$ cat config.mk
export PLATFORM = asap7
export DESIGN_NAME = s_rca_pipe_flat
export DESIGN_NICKNAME = d
export VERILOG_FILES = /design/src/rtl/s_rca_pipe_pkg.sv /design/src/rtl/s_rca_pipe_if.sv /design/src/rtl/fa.sv /design/src/rtl/s_rca_pipe_rca_seg.sv /design/src/rtl/s_rca_pipe.sv /design/src/flat_wrapper.sv
export SDC_FILE = /design/constraint.sdc
export NUM_CORES = 1
export LEC_CHECK = 0
export ABC_AREA = 1
export ABC_CLOCK_PERIOD_IN_PS = 760
export BUFFER_PORTS_ARGS = -buffer_cell BUFx2_ASAP7_75t_R
export CAP_MARGIN = 20
export CORE_ASPECT_RATIO = 0.8
export CORE_UTILIZATION = 45
export CORNER = BC
export DETAILED_ROUTE_END_ITERATION = 7
export PLACE_DENSITY = 0.65
export RECOVER_POWER = 25
export SETUP_SLACK_MARGIN = 20.0
export SLEW_MARGIN = 20
export SYNTH_ARGS = -nofsm -noshare
export SYNTH_HDL_FRONTEND = slang
export SYNTH_SLANG_ARGS = --single-unit
$ cat constraint.sdc
# times in ps, capacitances in fF
create_clock -name clk -period 760 [get_ports clk]
set_input_delay 38 -clock clk [delete_from_list [all_inputs] [get_ports clk]]
set_output_delay 38 -clock clk [all_outputs]
set_load 2 [all_outputs]
$ cat src/rtl/s_rca_pipe_pkg.sv
`default_nettype none
// ============================================================================
// Module      : s_rca_pipe_pkg
// Description : Shared types, default sizing and configuration helpers for
//               the pipelined signed ripple-carry adder/subtractor.
// Revision    : 1.0 - initial release
// ============================================================================
package s_rca_pipe_pkg;

  localparam int DEF_WIDTH  = 24;
  localparam int DEF_STAGES = 4;

  // Per-stage control record; the data part (lower sum bits and the
  // not-yet-rippled a/b' bits) shrinks/grows per stage and lives beside it.
  typedef struct packed {
    logic valid;
    logic carry;
  } stage_ctl_t;

  // Bits handled by one ripple segment.
  function automatic int seg_width(input int width, input int stages);
    return (stages < 1) ? width : width / stages;
  endfunction

  // Legal sizing: at least two bits, at least one stage, equal segments.
  function automatic bit cfg_ok(input int width, input int stages);
    return (width >= 2) && (stages >= 1) && ((width % stages) == 0);
  endfunction

endpackage
`default_nettype wire

$ cat src/rtl/s_rca_pipe_if.sv
`default_nettype none
// ============================================================================
// Module      : s_rca_pipe_if
// Description : Operand stream in, result stream out, both valid/ready.
// Revision    : 1.0 - initial release
// ============================================================================
interface s_rca_pipe_if
  import s_rca_pipe_pkg::*;
#(
  parameter int WIDTH = DEF_WIDTH
);
  logic             in_valid;
  logic             in_ready;
  logic [WIDTH-1:0] in_a;
  logic [WIDTH-1:0] in_b;
  logic             in_sub;
  logic             out_valid;
  logic             out_ready;
  logic [WIDTH:0]   out_sum;
  logic             out_ovf;

  // Producer of operands / consumer of results.
  modport master (
    output in_valid, in_a, in_b, in_sub, out_ready,
    input  in_ready, out_valid, out_sum, out_ovf
  );

  // The adder pipeline itself.
  modport slave (
    input  in_valid, in_a, in_b, in_sub, out_ready,
    output in_ready, out_valid, out_sum, out_ovf
  );
endinterface
`default_nettype wire

$ cat src/rtl/fa.sv
`default_nettype none
// ============================================================================
// Module      : fa
// Description : One-bit full adder cell.
// Revision    : 1.0 - initial release
// ============================================================================
module fa (
  input  logic a,
  input  logic b,
  input  logic ci,
  output logic s,
  output logic co
);
  assign s  = a ^ b ^ ci;
  assign co = (a & b) | (ci & (a ^ b));
endmodule
`default_nettype wire

$ cat src/rtl/s_rca_pipe_rca_seg.sv
`default_nettype none
// ============================================================================
// Module      : rca_seg
// Description : Combinational SEG_W-bit ripple chain of full adders with
//               carry in and carry out.
// Revision    : 1.0 - initial release
// ============================================================================
module rca_seg #(
  parameter int SEG_W = 6
) (
  input  logic [SEG_W-1:0] a,
  input  logic [SEG_W-1:0] b,
  input  logic             cin,
  output logic [SEG_W-1:0] s,
  output logic             cout
);
  logic [SEG_W:0] c;

  assign c[0] = cin;

  for (genvar i = 0; i < SEG_W; i++) begin : g_bit
    fa u_fa (
      .a  (a[i]),
      .b  (b[i]),
      .ci (c[i]),
      .s  (s[i]),
      .co (c[i+1])
    );
  end

  assign cout = c[SEG_W];
endmodule
`default_nettype wire

$ cat src/rtl/s_rca_pipe.sv
`default_nettype none
// ============================================================================
// Module      : s_rca_pipe
// Description : Pipelined signed ripple-carry adder/subtractor. WIDTH bits
//               split into STAGES equal segments with registered carries;
//               one beat per cycle, global stall, exact WIDTH+1 result and
//               overflow flag.
// Revision    : 1.0 - initial release
// ============================================================================
module s_rca_pipe
  import s_rca_pipe_pkg::*;
#(
  parameter int WIDTH  = DEF_WIDTH,
  parameter int STAGES = DEF_STAGES
) (
  input  logic       clk,
  input  logic       rst_n,
  s_rca_pipe_if.slave bus
);

  localparam int SEG = seg_width(WIDTH, STAGES);

  if (!cfg_ok(WIDTH, STAGES)) begin : g_cfg_check
    $error("s_rca_pipe: WIDTH must be >= 2 and divisible by STAGES >= 1");
  end

  logic             advance;
  logic [WIDTH-1:0] b_eff;

  logic             out_valid_d, out_valid_q;
  logic [WIDTH:0]   out_sum_d,   out_sum_q;
  logic             out_ovf_d,   out_ovf_q;

  // Whole pipe moves together whenever the output slot is empty or drained;
  // subtraction is a + ~b + 1 with the +1 entering as stage-0 carry.
  always_comb begin
    advance = ~out_valid_q | bus.out_ready;
    b_eff   = bus.in_sub ? ~bus.in_b : bus.in_b;
  end

  assign bus.in_ready  = advance;
  assign bus.out_valid = out_valid_q;
  assign bus.out_sum   = out_sum_q;
  assign bus.out_ovf   = out_ovf_q;

  // --------------------------------------------------------------------------
  // Intermediate stages 0..STAGES-2. Stage k ripples bits [LO +: SEG] and
  // keeps: the HI finished sum bits, the carry out, and the REM upper a/b'
  // bits that later stages still need.
  // --------------------------------------------------------------------------
  for (genvar k = 0; k < STAGES - 1; k++) begin : g_mid
    localparam int LO  = k * SEG;
    localparam int HI  = LO + SEG;
    localparam int REM = WIDTH - HI;

    logic                valid_src;
    logic                carry_src;
    logic [WIDTH-LO-1:0] a_src;
    logic [WIDTH-LO-1:0] b_src;
    logic [HI-1:0]       sum_new;

    logic [SEG-1:0]      seg_sum;
    logic                seg_cout;

    stage_ctl_t          ctl_d, ctl_q;
    logic [HI-1:0]       sum_d, sum_q;
    logic [REM-1:0]      a_d, a_q;
    logic [REM-1:0]      b_d, b_q;

    if (k == 0) begin : g_src_in
      // First stage takes operands straight from the input port.
      always_comb begin
        valid_src = bus.in_valid;
        carry_src = bus.in_sub;
        a_src     = bus.in_a;
        b_src     = b_eff;
        sum_new   = seg_sum;
      end
    end else begin : g_src_prev
      // Later stages take the registered state of the stage before.
      always_comb begin
        valid_src = g_mid[k-1].ctl_q.valid;
        carry_src = g_mid[k-1].ctl_q.carry;
        a_src     = g_mid[k-1].a_q;
        b_src     = g_mid[k-1].b_q;
        sum_new   = {seg_sum, g_mid[k-1].sum_q};
      end
    end

    rca_seg #(
      .SEG_W (SEG)
    ) u_seg (
      .a    (a_src[SEG-1:0]),
      .b    (b_src[SEG-1:0]),
      .cin  (carry_src),
      .s    (seg_sum),
      .cout (seg_cout)
    );

    // Valid follows the pipe on every advance; data only loads for real beats.
    always_comb begin
      ctl_d = ctl_q;
      sum_d = sum_q;
      a_d   = a_q;
      b_d   = b_q;
      if (advance) begin
        ctl_d.valid = valid_src;
        if (valid_src) begin
          ctl_d.carry = seg_cout;
          sum_d       = sum_new;
          a_d         = a_src[WIDTH-LO-1:SEG];
          b_d         = b_src[WIDTH-LO-1:SEG];
        end
      end
    end

    // Stage register; reset drops any in-flight beat.
    always_ff @(posedge clk or negedge rst_n) begin
      if (!rst_n) begin
        ctl_q <= '0;
        sum_q <= '0;
        a_q   <= '0;
        b_q   <= '0;
      end else begin
        ctl_q <= ctl_d;
        sum_q <= sum_d;
        a_q   <= a_d;
        b_q   <= b_d;
      end
    end
  end

  // --------------------------------------------------------------------------
  // Final stage: top segment, sign extension and overflow, output register.
  // --------------------------------------------------------------------------
  logic             last_valid;
  logic             last_carry;
  logic [SEG-1:0]   last_a;
  logic [SEG-1:0]   last_b;
  logic [SEG-1:0]   last_seg_sum;
  logic             last_cout;
  logic [WIDTH-1:0] last_sum;
  logic             last_sign;

  if (STAGES == 1) begin : g_last_src_in
    // Single stage: one registered full-width add.
    always_comb begin
      last_valid = bus.in_valid;
      last_carry = bus.in_sub;
      last_a     = bus.in_a;
      last_b     = b_eff;
      last_sum   = last_seg_sum;
    end
  end else begin : g_last_src_prev
    // Top segment fed by the last intermediate stage.
    always_comb begin
      last_valid = g_mid[STAGES-2].ctl_q.valid;
      last_carry = g_mid[STAGES-2].ctl_q.carry;
      last_a     = g_mid[STAGES-2].a_q;
      last_b     = g_mid[STAGES-2].b_q;
      last_sum   = {last_seg_sum, g_mid[STAGES-2].sum_q};
    end
  end

  rca_seg #(
    .SEG_W (SEG)
  ) u_seg_last (
    .a    (last_a),
    .b    (last_b),
    .cin  (last_carry),
    .s    (last_seg_sum),
    .cout (last_cout)
  );

  // Extra result bit is the sum of the sign-extended operands, so the
  // WIDTH+1 result is exact even for the most-negative corner cases.
  assign last_sign = last_a[SEG-1] ^ last_b[SEG-1] ^ last_cout;

  // Output slot holds while stalled; loads result and flag on advance.
  always_comb begin
    out_valid_d = out_valid_q;
    out_sum_d   = out_sum_q;
    out_ovf_d   = out_ovf_q;
    if (advance) begin
      out_valid_d = last_valid;
      if (last_valid) begin
        out_sum_d = {last_sign, last_sum};
        out_ovf_d = last_sign ^ last_sum[WIDTH-1];
      end
    end
  end

  // Output register; reset clears valid and result.
  always_ff @(posedge clk or negedge rst_n) begin
    if (!rst_n) begin
      out_valid_q <= 1'b0;
      out_sum_q   <= '0;
      out_ovf_q   <= 1'b0;
    end else begin
      out_valid_q <= out_valid_d;
      out_sum_q   <= out_sum_d;
      out_ovf_q   <= out_ovf_d;
    end
  end

endmodule
`default_nettype wire

$ cat src/flat_wrapper.sv
// flat-port wrapper written by rule: the top's interface ports become plain ports
module s_rca_pipe_flat import s_rca_pipe_pkg::*;
#(
  parameter int WIDTH  = DEF_WIDTH,
  parameter int STAGES = DEF_STAGES
)
  (clk, rst_n, bus_in_valid, bus_in_a, bus_in_b, bus_in_sub, bus_out_ready, bus_in_ready, bus_out_valid, bus_out_sum, bus_out_ovf);
  s_rca_pipe_if #(.WIDTH(WIDTH)) bus_i ();
  input  logic clk;
  input  logic rst_n;
  input wire logic [$bits(bus_i.in_valid)-1:0] bus_in_valid;
  input wire logic [$bits(bus_i.in_a)-1:0] bus_in_a;
  input wire logic [$bits(bus_i.in_b)-1:0] bus_in_b;
  input wire logic [$bits(bus_i.in_sub)-1:0] bus_in_sub;
  input wire logic [$bits(bus_i.out_ready)-1:0] bus_out_ready;
  output wire logic [$bits(bus_i.in_ready)-1:0] bus_in_ready;
  output wire logic [$bits(bus_i.out_valid)-1:0] bus_out_valid;
  output wire logic [$bits(bus_i.out_sum)-1:0] bus_out_sum;
  output wire logic [$bits(bus_i.out_ovf)-1:0] bus_out_ovf;
  assign bus_i.in_valid = bus_in_valid;
  assign bus_i.in_a = bus_in_a;
  assign bus_i.in_b = bus_in_b;
  assign bus_i.in_sub = bus_in_sub;
  assign bus_i.out_ready = bus_out_ready;
  assign bus_in_ready = bus_i.in_ready;
  assign bus_out_valid = bus_i.out_valid;
  assign bus_out_sum = bus_i.out_sum;
  assign bus_out_ovf = bus_i.out_ovf;
  s_rca_pipe #(.WIDTH(WIDTH), .STAGES(STAGES)) u_core (.clk(clk), .rst_n(rst_n), .bus(bus_i));
endmodule
==> out/metrics.cfg, run 1 <==
[yosys]
synth_async_sr_flop_share_pct=100.0
ys.flop_type=DFFASRHQNx1
synth.most_common_cell=INVx1
netlist.area_leader.share_pct=52.42
synthTopCellsByCount=INVx1 (175), DFFASRHQNx1 (141), OAI21x1 (120)
synth_top_area_cell=DFFASRHQNx1
synth_area_um2=102.0
synth_warnings=1
synth-seq-cells=141
ys_types=16
synth_area_per_cell_um2=0.1491
synth_cells=684
ys_seq_area_share_pct=52.42
synth_area_leaders=DFFASRHQNx1 (52%), OAI21x1 (14%), NAND2x1 (10%)

[route]
m2_length_um=674
drt_wl_total_um=1434
wl_m4_um=97
vias_per_cell=5.304
vias=5681
wl_per_cell_um=1.339
dr_wl_m3_um=610
antenna_left=0
first_pass_iters=3
drt_iter0_drc=103
drc=0

[floorplanning]
die_x_um=18.83
pin_count=81
core_area_um2=222.2
die_h_um=15.46
fp.dieArea_um2=291.2
rows=49
initial_core_util_pct=45.89

[cells_and_area]
fin_cells=1071
fin_nets=1037
n_antenna_cell=0
drive_above_1_share_pct=21.27
area_growth_pct=22.17

[clock_tree]
postCtsSetupRepairBufs=0
cts_hold_buffers=61
clk_latency_ps=62
h-tree-depth=4
clkTransAtPathRegs_ps=13
cts_tree=built
cts_root_buf=BUFx4
cts.sinks=141
cts_made_buffers=17
cts_resized=0
clock_path_buffers=2

[timing]
fin_setup_tns_ps=0
rsz0062_at_grt=no
maxSlewViolCount=0
period_minus_slack_ps=284.3
fin_skew_ps=4.286
max_freq_mhz=3518
max_slew_margin_pct=25.21
setup_viol=0
hold_viol=0
tightest_slew_ps=239.3
finalCritPeriodShare_pct=37.41

[place]
io_buffers=80
place_congestion=0.5449
placedCellCount=978
dp_hpwl_um=1058

[worst_setup_path]
required_ps=811
slowest_delay_ps=65
slowest_stage=BUFx3
path_max_fanout=44
rr_worst_depth=5
arrival_ps=336
cp-end-kind=flop
path_cells=NOR2x1 > NOR2x2 > BUFx3 > NAND2x1 > OAI21x1
start_kind=flop
path_class=reg -> reg

[global_route]
grt_pass1_wl_um=2561
overflow=0
grt_usage_pct=6.654
grt_pass1_vias=5420
grt_max_degree=81

[power]
vdd_ir_drop_max_mv=2.745
p_leak_nw=55.04
powerDensity_mw_per_mm2=10830

[job]
maxCapViolCount=0

[worst_hold_path]
hold_depth=4
hold_class=in -> reg

[status]
status=finished, final reports clean

## final cells by class
type | instances | area (um2)
Tap cell | 98 | 2.858
Multi-Input combinational cell | 335 | 38.02
Sequential cell | 141 | 53.45
Clock buffer | 22 | 4.155
Timing Repair Buffer | 149 | 11.46
Tie cell | 141 | 6.167
Inverter | 176 | 7.713
Fill cell | 1245 | 97.63
Clock inverter | 9 | 0.7290
## sequential cells by signal (all words and copies together), names as in the netlist, 2 cells and up
name / count
u_core.bus.out_sum: 25
u_core.g_mid.a_q: 36
u_core.g_mid.b_q: 36
u_core.g_mid.carry_src: 2
u_core.g_mid.sum_q: 36
u_core.g_mid.valid_src: 2
## worst max-delay path, delay by kind of cell, from the launching register on
family | cells | cell delay [ps]
AO/OA/AOI/OAI | 1 | 11
flip-flops | 1 | 52
AND/OR/NAND/NOR | 3 | 120
buffers and inverters | 1 | 65
## report_power, final
group,switching [W],internal [W],leakage [nW]
registers,0.0000927,0.000435,16.2
clock network,0.000112,0.000157,4.42
logic,0.000337,0.000215,34.4
total,0.000542,0.000807,55.0
## stage by stage
| step | power [W] | utilization, % | instance area, um2 | hold slack (ps) | worst slack [ps] |
|---|---|---|---|---|---|
| after detailed placement | 0.001086 | 51.98 | 115.5 | 38.17 | 427.6 |
| after floorplan | 0.001000 | - | 108.1 | 21.10 | 453.0 |
| after CTS | 0.001360 | 56.18 | 124.8 | 0.2990 | 475.6 |
| final | 0.001349 | 56.06 | 124.6 | 7.598 | 475.7 |
| after global placement | 0.001074 | 51.55 | 114.5 | 38.01 | 435.4 |
| after global routing | 0.001408 | 56.06 | 124.6 | 3.609 | 462.8 |
## worst paths after layout
path | slack [ps] | end | startpoint
setup / recovery | 476 | u_core.g_mid[2].carry_src | u_core.bus.out_valid
hold / removal | 8 | u_core.g_mid[0].b_q[0] | bus_in_b[6]
setup reg to reg | 476 | u_core.g_mid[2].carry_src | u_core.bus.out_valid
hold reg to reg | 38 | u_core.bus.out_sum[14] | u_core.bus.out_sum[14]
max in group asynchronous | 540 | u_core.g_mid[1].a_q[0] | rst_n
min in group asynchronous | 14 | u_core.bus.out_sum[23] | rst_n
## metal layers
| layer | GRT usage, % | vias to the layer above | share of wire, % |
|---|---|---|---|
| M1 | - | 2367 | - |
| M4 | 2.340 | 45 | 6.8 |
| M5 | 2.481 | 0 | 3.6 |
| M7 | 0 | - | 0 |
| M6 | 0 | 0 | 0 |
| M2 | 17.29 | 3080 | 47 |
| M3 | 11.08 | 189 | 43 |
## logic make-up (layout without fill, tap and decap cells)
group	Yosys count	after routing	synth area share, %
compound gates	146	146	16.62
flops	141	141	52.42
buf+inv	207	356	10.18
other cells	1	141	0.04290
simple gates	142	142	12.36
fa+ha+maj	23	23	4.605
xor+xnor	24	24	3.775
## placed cells by master, fill, tap and decap left out
master,synthesis,final
AO21x1,3,3
AOI21x1,23,23
BUFx10,0,16
BUFx12,0,2
BUFx16f,0,2
BUFx2,15,146
BUFx3,13,2
BUFx4,0,1
BUFx6f,3,1
BUFx8,0,1
DFFASRHQNx1,141,141
FAx1,23,23
INVx1,175,175
INVx2,1,1
INVx3,0,5
INVx4,0,3
INVx5,0,1
NAND2x1,117,117
NOR2x1,22,23
NOR2x2,3,2
OAI21x1,120,120
TIEHIx1,1,141
XNOR2x2,21,21
XOR2x2,3,3
Note: power is estimated with default switching activity, not from simulation.
==> inputs of run 2 (changes only) <==
--- a/config.mk
+++ b/config.mk
@@ -6,14 +6,14 @@
 export NUM_CORES = 1
 export LEC_CHECK = 0
 export ABC_AREA = 1
-export ABC_CLOCK_PERIOD_IN_PS = 760
+export ABC_CLOCK_PERIOD_IN_PS = 230
 export BUFFER_PORTS_ARGS = -buffer_cell BUFx2_ASAP7_75t_R
 export CAP_MARGIN = 20
 export CORE_ASPECT_RATIO = 0.8
 export CORE_UTILIZATION = 45
 export CORNER = BC
 export DETAILED_ROUTE_END_ITERATION = 7
-export PLACE_DENSITY = 0.65
+export PLACE_DENSITY = 0.68
 export RECOVER_POWER = 25
 export SETUP_SLACK_MARGIN = 20.0
 export SLEW_MARGIN = 20
==> constraint.sdc (replaced) <==
# times in ps, capacitances in fF
create_clock -name clk -period 230 [get_ports clk]
set_input_delay 11.5 -clock clk [delete_from_list [all_inputs] [get_ports clk]]
set_output_delay 11.5 -clock clk [all_outputs]
set_load 2 [all_outputs]
==> out/metrics.cfg, run 2 (same netlist as run 1, synthesis figures left out) <==
[status]
status=finished with violations  ; was finished, final reports clean
failed_checks=setup timing

[clock_tree]
cts_made_buffers=17  ; unchanged
cts.sinks=141  ; unchanged
clock_path_buffers=2  ; unchanged
clkTransAtPathRegs_ps=13  ; about the same
cts_tree=built  ; unchanged
h-tree-depth=4  ; unchanged
clk_latency_ps=64  ; was 62 ps
cts_root_buf=BUFx4  ; unchanged

[timing]
finalCritPeriodShare_pct=120.0  ; was 37.41%
setup_viol=10  ; was 0
max_slew_margin_pct=56.67  ; was 25.21%
maxSlewViolCount=0  ; unchanged
setup_ws_ps=-45.91  ; was 475.7 ps
max_freq_mhz=3624  ; was 3518 MHz
rsz0062_at_grt=yes  ; was no
hold_viol=0  ; unchanged
tightest_slew_ps=138.6  ; was 239.3 ps
fin_skew_ps=5.485  ; was 4.286 ps
period_minus_slack_ps=275.9  ; was 284.3 ps

[cells_and_area]
post-route-util_pct=60.85  ; was 56.06%
fin_nets=1173  ; was 1037
mostFrequentLayoutCells=BUFx2 (250), INVx1 (173), DFFASRHQNx1 (141), TIEHIx1 (141), OAI21x1 (120)  ; was INVx1 (175), BUFx2 (146), DFFASRHQNx1 (141), TIEHIx1 (141), OAI21x1 (120)
final_common_cell=BUFx2  ; was INVx1
drive_above_1_share_pct=31.20  ; was 21.27%
fin_area_um2=135.2  ; was 124.6 um2
fin_cells=1207  ; was 1071
top_regs=u_core.g_mid.a_q: 36 flops, u_core.g_mid.b_q: 36 flops, u_core.g_mid.sum_q: 36 flops  ; unchanged
n_antenna_cell=0  ; unchanged
area_growth_pct=32.60  ; was 22.17%

[global_route]
overflow=0  ; unchanged
grt_usage_pct=7.501  ; was 6.654%
grt_max_degree=43  ; was 81
grt_pass1_wl_um=2892  ; was 2561 um
grt_pass1_vias=6322  ; was 5420

[route]
first_pass_iters=4  ; was 3
drc=0  ; unchanged
vias_per_cell=5.431  ; was 5.304
antenna_left=0  ; unchanged
vias=6555  ; was 5681
drt_iter0_drc=140  ; was 103
m2_length_um=704  ; was 674 um
drt_wl_total_um=1657  ; was 1434 um
dr_wl_m3_um=780  ; was 610 um
wl_per_cell_um=1.373  ; was 1.339 um
wl_m4_um=112  ; was 97 um

[worst_setup_path]
cp-end-kind=flop  ; unchanged
crit_buf_inv=7  ; was 1
required_ps=275  ; was 811 ps
arrival_ps=321  ; was 336 ps
slowest_stage=DFFASRHQNx1  ; was BUFx3
path_cells=INVx1 > FAx1 > INVx1 > FAx1 > INVx1 > FAx1 > INVx1 > FAx1 > INVx1 > FAx1 > INVx1 > FAx1 > INVx1 > NAND2x1 > OAI21x1  ; was NOR2x1 > NOR2x2 > BUFx3 > NAND2x1 > OAI21x1
path_class=reg -> reg  ; unchanged
worst_path_most_repeated_cell=INVx1
start_kind=flop  ; unchanged
crit_family=adder cells  ; was simple AND/OR/NAND/NOR gates
slowest_delay_ps=43  ; was 65 ps
path_max_fanout=2  ; was 44

[job]
maxCapViolCount=0  ; unchanged

[floorplanning]
die_x_um=18.83  ; unchanged
fp.dieArea_um2=291.2  ; unchanged
core_area_um2=222.2  ; unchanged
rows=49  ; unchanged
die_h_um=15.46  ; unchanged
pin_count=81  ; unchanged
initial_core_util_pct=45.89  ; unchanged

[power]
p_leak_nw=62.48  ; was 55.04 nW
vdd_ir_drop_max_mv=9.549  ; was 2.745 mV
powerDensity_mw_per_mm2=34700  ; was 10830 mW/mm2

[place]
place_ws_ps=-41.97  ; was 427.6 ps
place_area_um2=117.9  ; was 115.5 um2
io_buffers=80  ; unchanged
place_congestion=0.5508  ; was 0.5449
dp_hpwl_um=1143  ; was 1058 um
placedCellCount=1008  ; was 978

[worst_hold_path]
hold_class=in -> reg  ; unchanged

[run 2: power breakdown]
group | switching [W] | internal [W] | total (W)
sequential | 0.000303 | 0.00144 | 0.00174
combinational | 0.00118 | 0.000829 | 0.00201
clock | 0.000372 | 0.000570 | 0.000941
[run 2: metal layers]
metal	GRT usage, %	vias to the layer above	part of all wire, %
M5	2.705	0	3.6
M6	0	0	0
M7	0	-	0
M1	-	2640	-
M4	2.300	55	6.8
M2	18.31	3598	42
M3	13.79	262	47
[run 2: path summary, 6_finish.rpt]
kind | from | cells after the start | slack, ps | to
max | u_core.g_mid[1].b_q[0] | 15 | -46 | u_core.g_mid[2].sum_q[17]
min | bus_in_b[5] | 6 | 2 | u_core.g_mid[1].carry_src
max reg2reg | u_core.g_mid[1].b_q[0] | 15 | -46 | u_core.g_mid[2].sum_q[17]
min reg2reg | u_core.bus.out_sum[2] | 1 | 38 | u_core.bus.out_sum[2]
max in group asynchronous | rst_n | 5 | 167 | u_core.g_mid[0].a_q[2]
min in group asynchronous | rst_n | 5 | 14 | u_core.g_mid[2].sum_q[7]
[run 2: layout make-up]
class                   count  area [um2]
multi-input cells         335       38.08
clock buffers              23       4.549
fillers                  1144       86.98
clock inverters             8      0.6415
inverters                 176       7.742
repair buffers            285       21.71
well taps                  98       2.858
flip-flops and latches    141       53.45
tie cells                 141       6.167
[run 2: through the flow]
| stage | hold WS, ps | power [W] | TNS, ps |
|---|---|---|---|
| after floorplan | -5.404 | 0.003305 | -174.9 |
| after global placement | 22.70 | 0.003610 | -224.1 |
| after detailed placement | 22.63 | 0.003634 | -258.8 |
| after CTS | 1.042 | 0.004706 | -285.2 |
| after global routing | 1.493 | 0.004881 | -406.8 |
| final | 1.789 | 0.004691 | -275.9 |
[run 2: worst register-to-register path, stage delays in order, from the launching register on]
cell and delay (ps):
DFFASRHQNx1 43, INVx1 12, FAx1 17, INVx1 12, FAx1 17, INVx1 12, FAx1 17, INVx1 12
FAx1 17, INVx1 12, FAx1 17, INVx1 13, FAx1 30, INVx1 10, NAND2x1 8, OAI21x1 8
[run 2: repair_timing]
action / 4_1_cts / 5_1_grt
setup buffers: 1 / 2
endpoints found under the setup margin: 13 / 14
resized for setup: 1 / 1
endpoints found under the hold margin: 99 / 0
cloned: 0 / 0
hold buffers: 165 / 0
pin swaps: 3 / 1
==> inputs of run 3 (changes only) <==
--- a/config.mk
+++ b/config.mk
@@ -9,7 +9,7 @@
 export ABC_CLOCK_PERIOD_IN_PS = 230
 export BUFFER_PORTS_ARGS = -buffer_cell BUFx2_ASAP7_75t_R
 export CAP_MARGIN = 20
-export CORE_ASPECT_RATIO = 0.8
+export CORE_ASPECT_RATIO = 1.4
 export CORE_UTILIZATION = 45
 export CORNER = BC
 export DETAILED_ROUTE_END_ITERATION = 7
==> out/metrics.cfg, run 3 (same netlist as run 1, synthesis figures left out) <==
[clock_tree]
cts_root_buf=BUFx4  ; unchanged
clock_path_buffers=2  ; unchanged
clk_latency_ps=64  ; about the same
cts_made_buffers=17  ; unchanged
cts_tree=built  ; unchanged
clkTransAtPathRegs_ps=13  ; about the same
h-tree-depth=4  ; unchanged
cts.sinks=141  ; unchanged

[cells_and_area]
top_regs=u_core.g_mid.a_q: 36 flops, u_core.g_mid.b_q: 36 flops, u_core.g_mid.sum_q: 36 flops  ; unchanged
fin_cells=1256  ; was 1207
area_growth_pct=34.42  ; was 32.60%
nFillCells=1201  ; was 1144
final_common_cell=BUFx2  ; unchanged
n_antenna_cell=0  ; unchanged
regArea_um2=53.45  ; unchanged
post-route-util_pct=61.54  ; was 60.85%
mostFrequentLayoutCells=BUFx2 (260), INVx1 (171), DFFASRHQNx1 (141), TIEHIx1 (141), OAI21x1 (120)  ; was BUFx2 (250), INVx1 (173), DFFASRHQNx1 (141), TIEHIx1 (141), OAI21x1 (120)
multi_input_area_um2=38.08  ; unchanged
drive_above_1_share_pct=32.42  ; was 31.20%
fin_nets=1189  ; was 1173

[timing]
max_slew_margin_pct=50.15  ; was 56.67%
maxSlewViolCount=0  ; unchanged
rsz0062_at_grt=yes  ; unchanged
finalCritPeriodShare_pct=118.3  ; was 120.0%
period_minus_slack_ps=272.1  ; was 275.9 ps
setup_viol=10  ; unchanged
fin_skew_ps=5.241  ; was 5.485 ps
hold_viol=0  ; unchanged
tightest_slew_ps=159.5  ; was 138.6 ps
max_freq_mhz=3676  ; was 3624 MHz
setup_ws_ps=-42.06  ; was -45.91 ps

[power]
clkPwrFrac_pct=18.5  ; was 20.1%
p_leak_nw=63.03  ; was 62.48 nW
switching_share_pct=40.33  ; was 39.54%
pwr-share-seq_pct=37.7  ; was 37.1%
power_w=0.004608  ; was 0.004691 W
p_int_w=0.002750  ; was 0.002836 W
pwr-share-comb_pct=43.9  ; was 42.8%
powerDensity_mw_per_mm2=33620  ; was 34700 mW/mm2
vdd_ir_drop_max_mv=8.276  ; was 9.549 mV
p_switching_w=0.001859  ; was 0.001855 W

[worst_setup_path]
required_ps=275  ; about the same
path_class=reg -> reg  ; unchanged
arrival_ps=317  ; was 321 ps
slowest_delay_ps=43  ; about the same
cp-end-kind=flop  ; unchanged
path_cells=INVx1 > FAx1 > INVx1 > FAx1 > INVx1 > FAx1 > INVx1 > FAx1 > INVx1 > FAx1 > INVx1 > FAx1 > INVx1 > NAND2x1 > OAI21x1  ; unchanged
path_max_fanout=2  ; unchanged
start_kind=flop  ; unchanged
worst_path_most_repeated_cell=INVx1  ; unchanged
slowest_stage=DFFASRHQNx1  ; unchanged

[route]
wl_m4_um=112  ; unchanged
antenna_left=0  ; unchanged
m2_length_um=570  ; was 704 um
drc=0  ; unchanged
drt_iter0_drc=120  ; was 140
vias_per_cell=5.174  ; was 5.431
drt_wl_total_um=1580  ; was 1657 um
first_pass_iters=4  ; unchanged
vias=6498  ; was 6555
wl_per_cell_um=1.258  ; was 1.373 um
dr_wl_m3_um=831  ; was 780 um

[status]
status=finished with violations  ; unchanged
failed_checks=setup timing  ; unchanged

[floorplanning]
rows=65  ; was 49
die_x_um=14.72  ; was 18.83 um
pin_count=81  ; unchanged
die_h_um=19.81  ; was 15.46 um
fp.dieArea_um2=291.6  ; was 291.2 um2
core_area_um2=222.7  ; was 222.2 um2
initial_core_util_pct=45.78  ; was 45.89%

[place]
place_congestion=0.5122  ; was 0.5508
placedCellCount=1045  ; was 1008
dp_hpwl_um=1092  ; was 1143 um
io_buffers=80  ; unchanged

[worst_hold_path]
hold_class=in -> reg  ; unchanged

[global_route]
overflow=0  ; unchanged
grt_pass1_wl_um=2790  ; was 2892 um
grt_pass1_vias=6396  ; was 6322
grt_usage_pct=7.379  ; was 7.501%
grt_max_degree=52  ; was 43

[job]
maxCapViolCount=0  ; unchanged

[run 3: cell count changes in the layout (fill, tap and decap cells not counted), sizes merged]
cell / before / now
INV: 184 / 188
BUF: 308 / 321
[run 3: stage by stage]
| step | hold WS [ps] | TNS, ps | area, um2 | worst slack (ps) |
|---|---|---|---|---|
| CTS | 0.5088 | -273.2 | 136.6 | -45.63 |
| floorplan | -5.404 | -174.9 | 108.5 | -33.75 |
| global placement | 25.59 | -224.1 | 119.3 | -38.27 |
| global route | 1.316 | -379.1 | 137.1 | -54.43 |
| finish | 3.517 | -256.6 | 137.1 | -42.06 |
| detailed placement | 25.80 | -253.4 | 119.3 | -40.48 |
[run 3: power by group through the flow]
stage | registers (W) | logic (W) | clock network, W
finish | 0.00174 | 0.00202 | 0.000850
global route | 0.00176 | 0.00215 | 0.000893
CTS | 0.00174 | 0.00201 | 0.000864
detailed placement | 0.00176 | 0.00186 | 0
global placement | 0.00175 | 0.00184 | 0
floorplan | 0.00173 | 0.00158 | 0
[run 3: worst paths after layout]
check / slack, ps / end / cells after the start / start
max in group asynchronous: 157 / u_core.bus.out_sum[8] / 5 / rst_n
hold reg to reg: 38 / u_core.bus.out_sum[21] / 1 / u_core.bus.out_sum[21]
min in group asynchronous: 12 / u_core.g_mid[1].a_q[1] / 5 / rst_n
setup reg to reg: -42 / u_core.g_mid[2].sum_q[17] / 15 / u_core.g_mid[1].b_q[0]
hold / removal: 4 / u_core.g_mid[0].b_q[9] / 6 / bus_in_b[15]
setup / recovery: -42 / u_core.g_mid[2].sum_q[17] / 15 / u_core.g_mid[1].b_q[0]
[run 3: final cells by class]
cell class	count	area share, %
Clock buffer	20	2.617
Tie cell	141	4.500
Tap cell	130	2.766
Timing Repair Buffer	301	16.86
Inverter	176	5.681
Clock inverter	12	0.7872
Sequential cell	141	39.00
Multi-Input combinational cell	335	27.79
[run 3: what timing repair did]
item / in CTS / in global routing
hold buffers: 174 / 0
pin swaps: 2 / 7
gates resized for setup: 2 / 5
hold endpoints to repair: 92 / 0
setup endpoints to repair: 13 / 30
setup buffers: 0 / 5
[run 3: routing by layer]
metal	GRT usage (%)	share of wire, %	vias up
M1	-	-	2673
M2	16.17	36	3512
M3	15.05	53	253
M4	2.289	7.1	60
M5	2.825	4.2	0
M6	0	0	0
M7	0	0	-
[run 3: worst max-delay path: cells and delay by family, from the launching register on]
kind / cells / cell delay, ps
adders and majority gates: 6 / 113
and+or+nand+nor: 1 / 8
AOI/OAI and AO/OA: 1 / 8
DFF: 1 / 43
buffers and inverters: 7 / 82
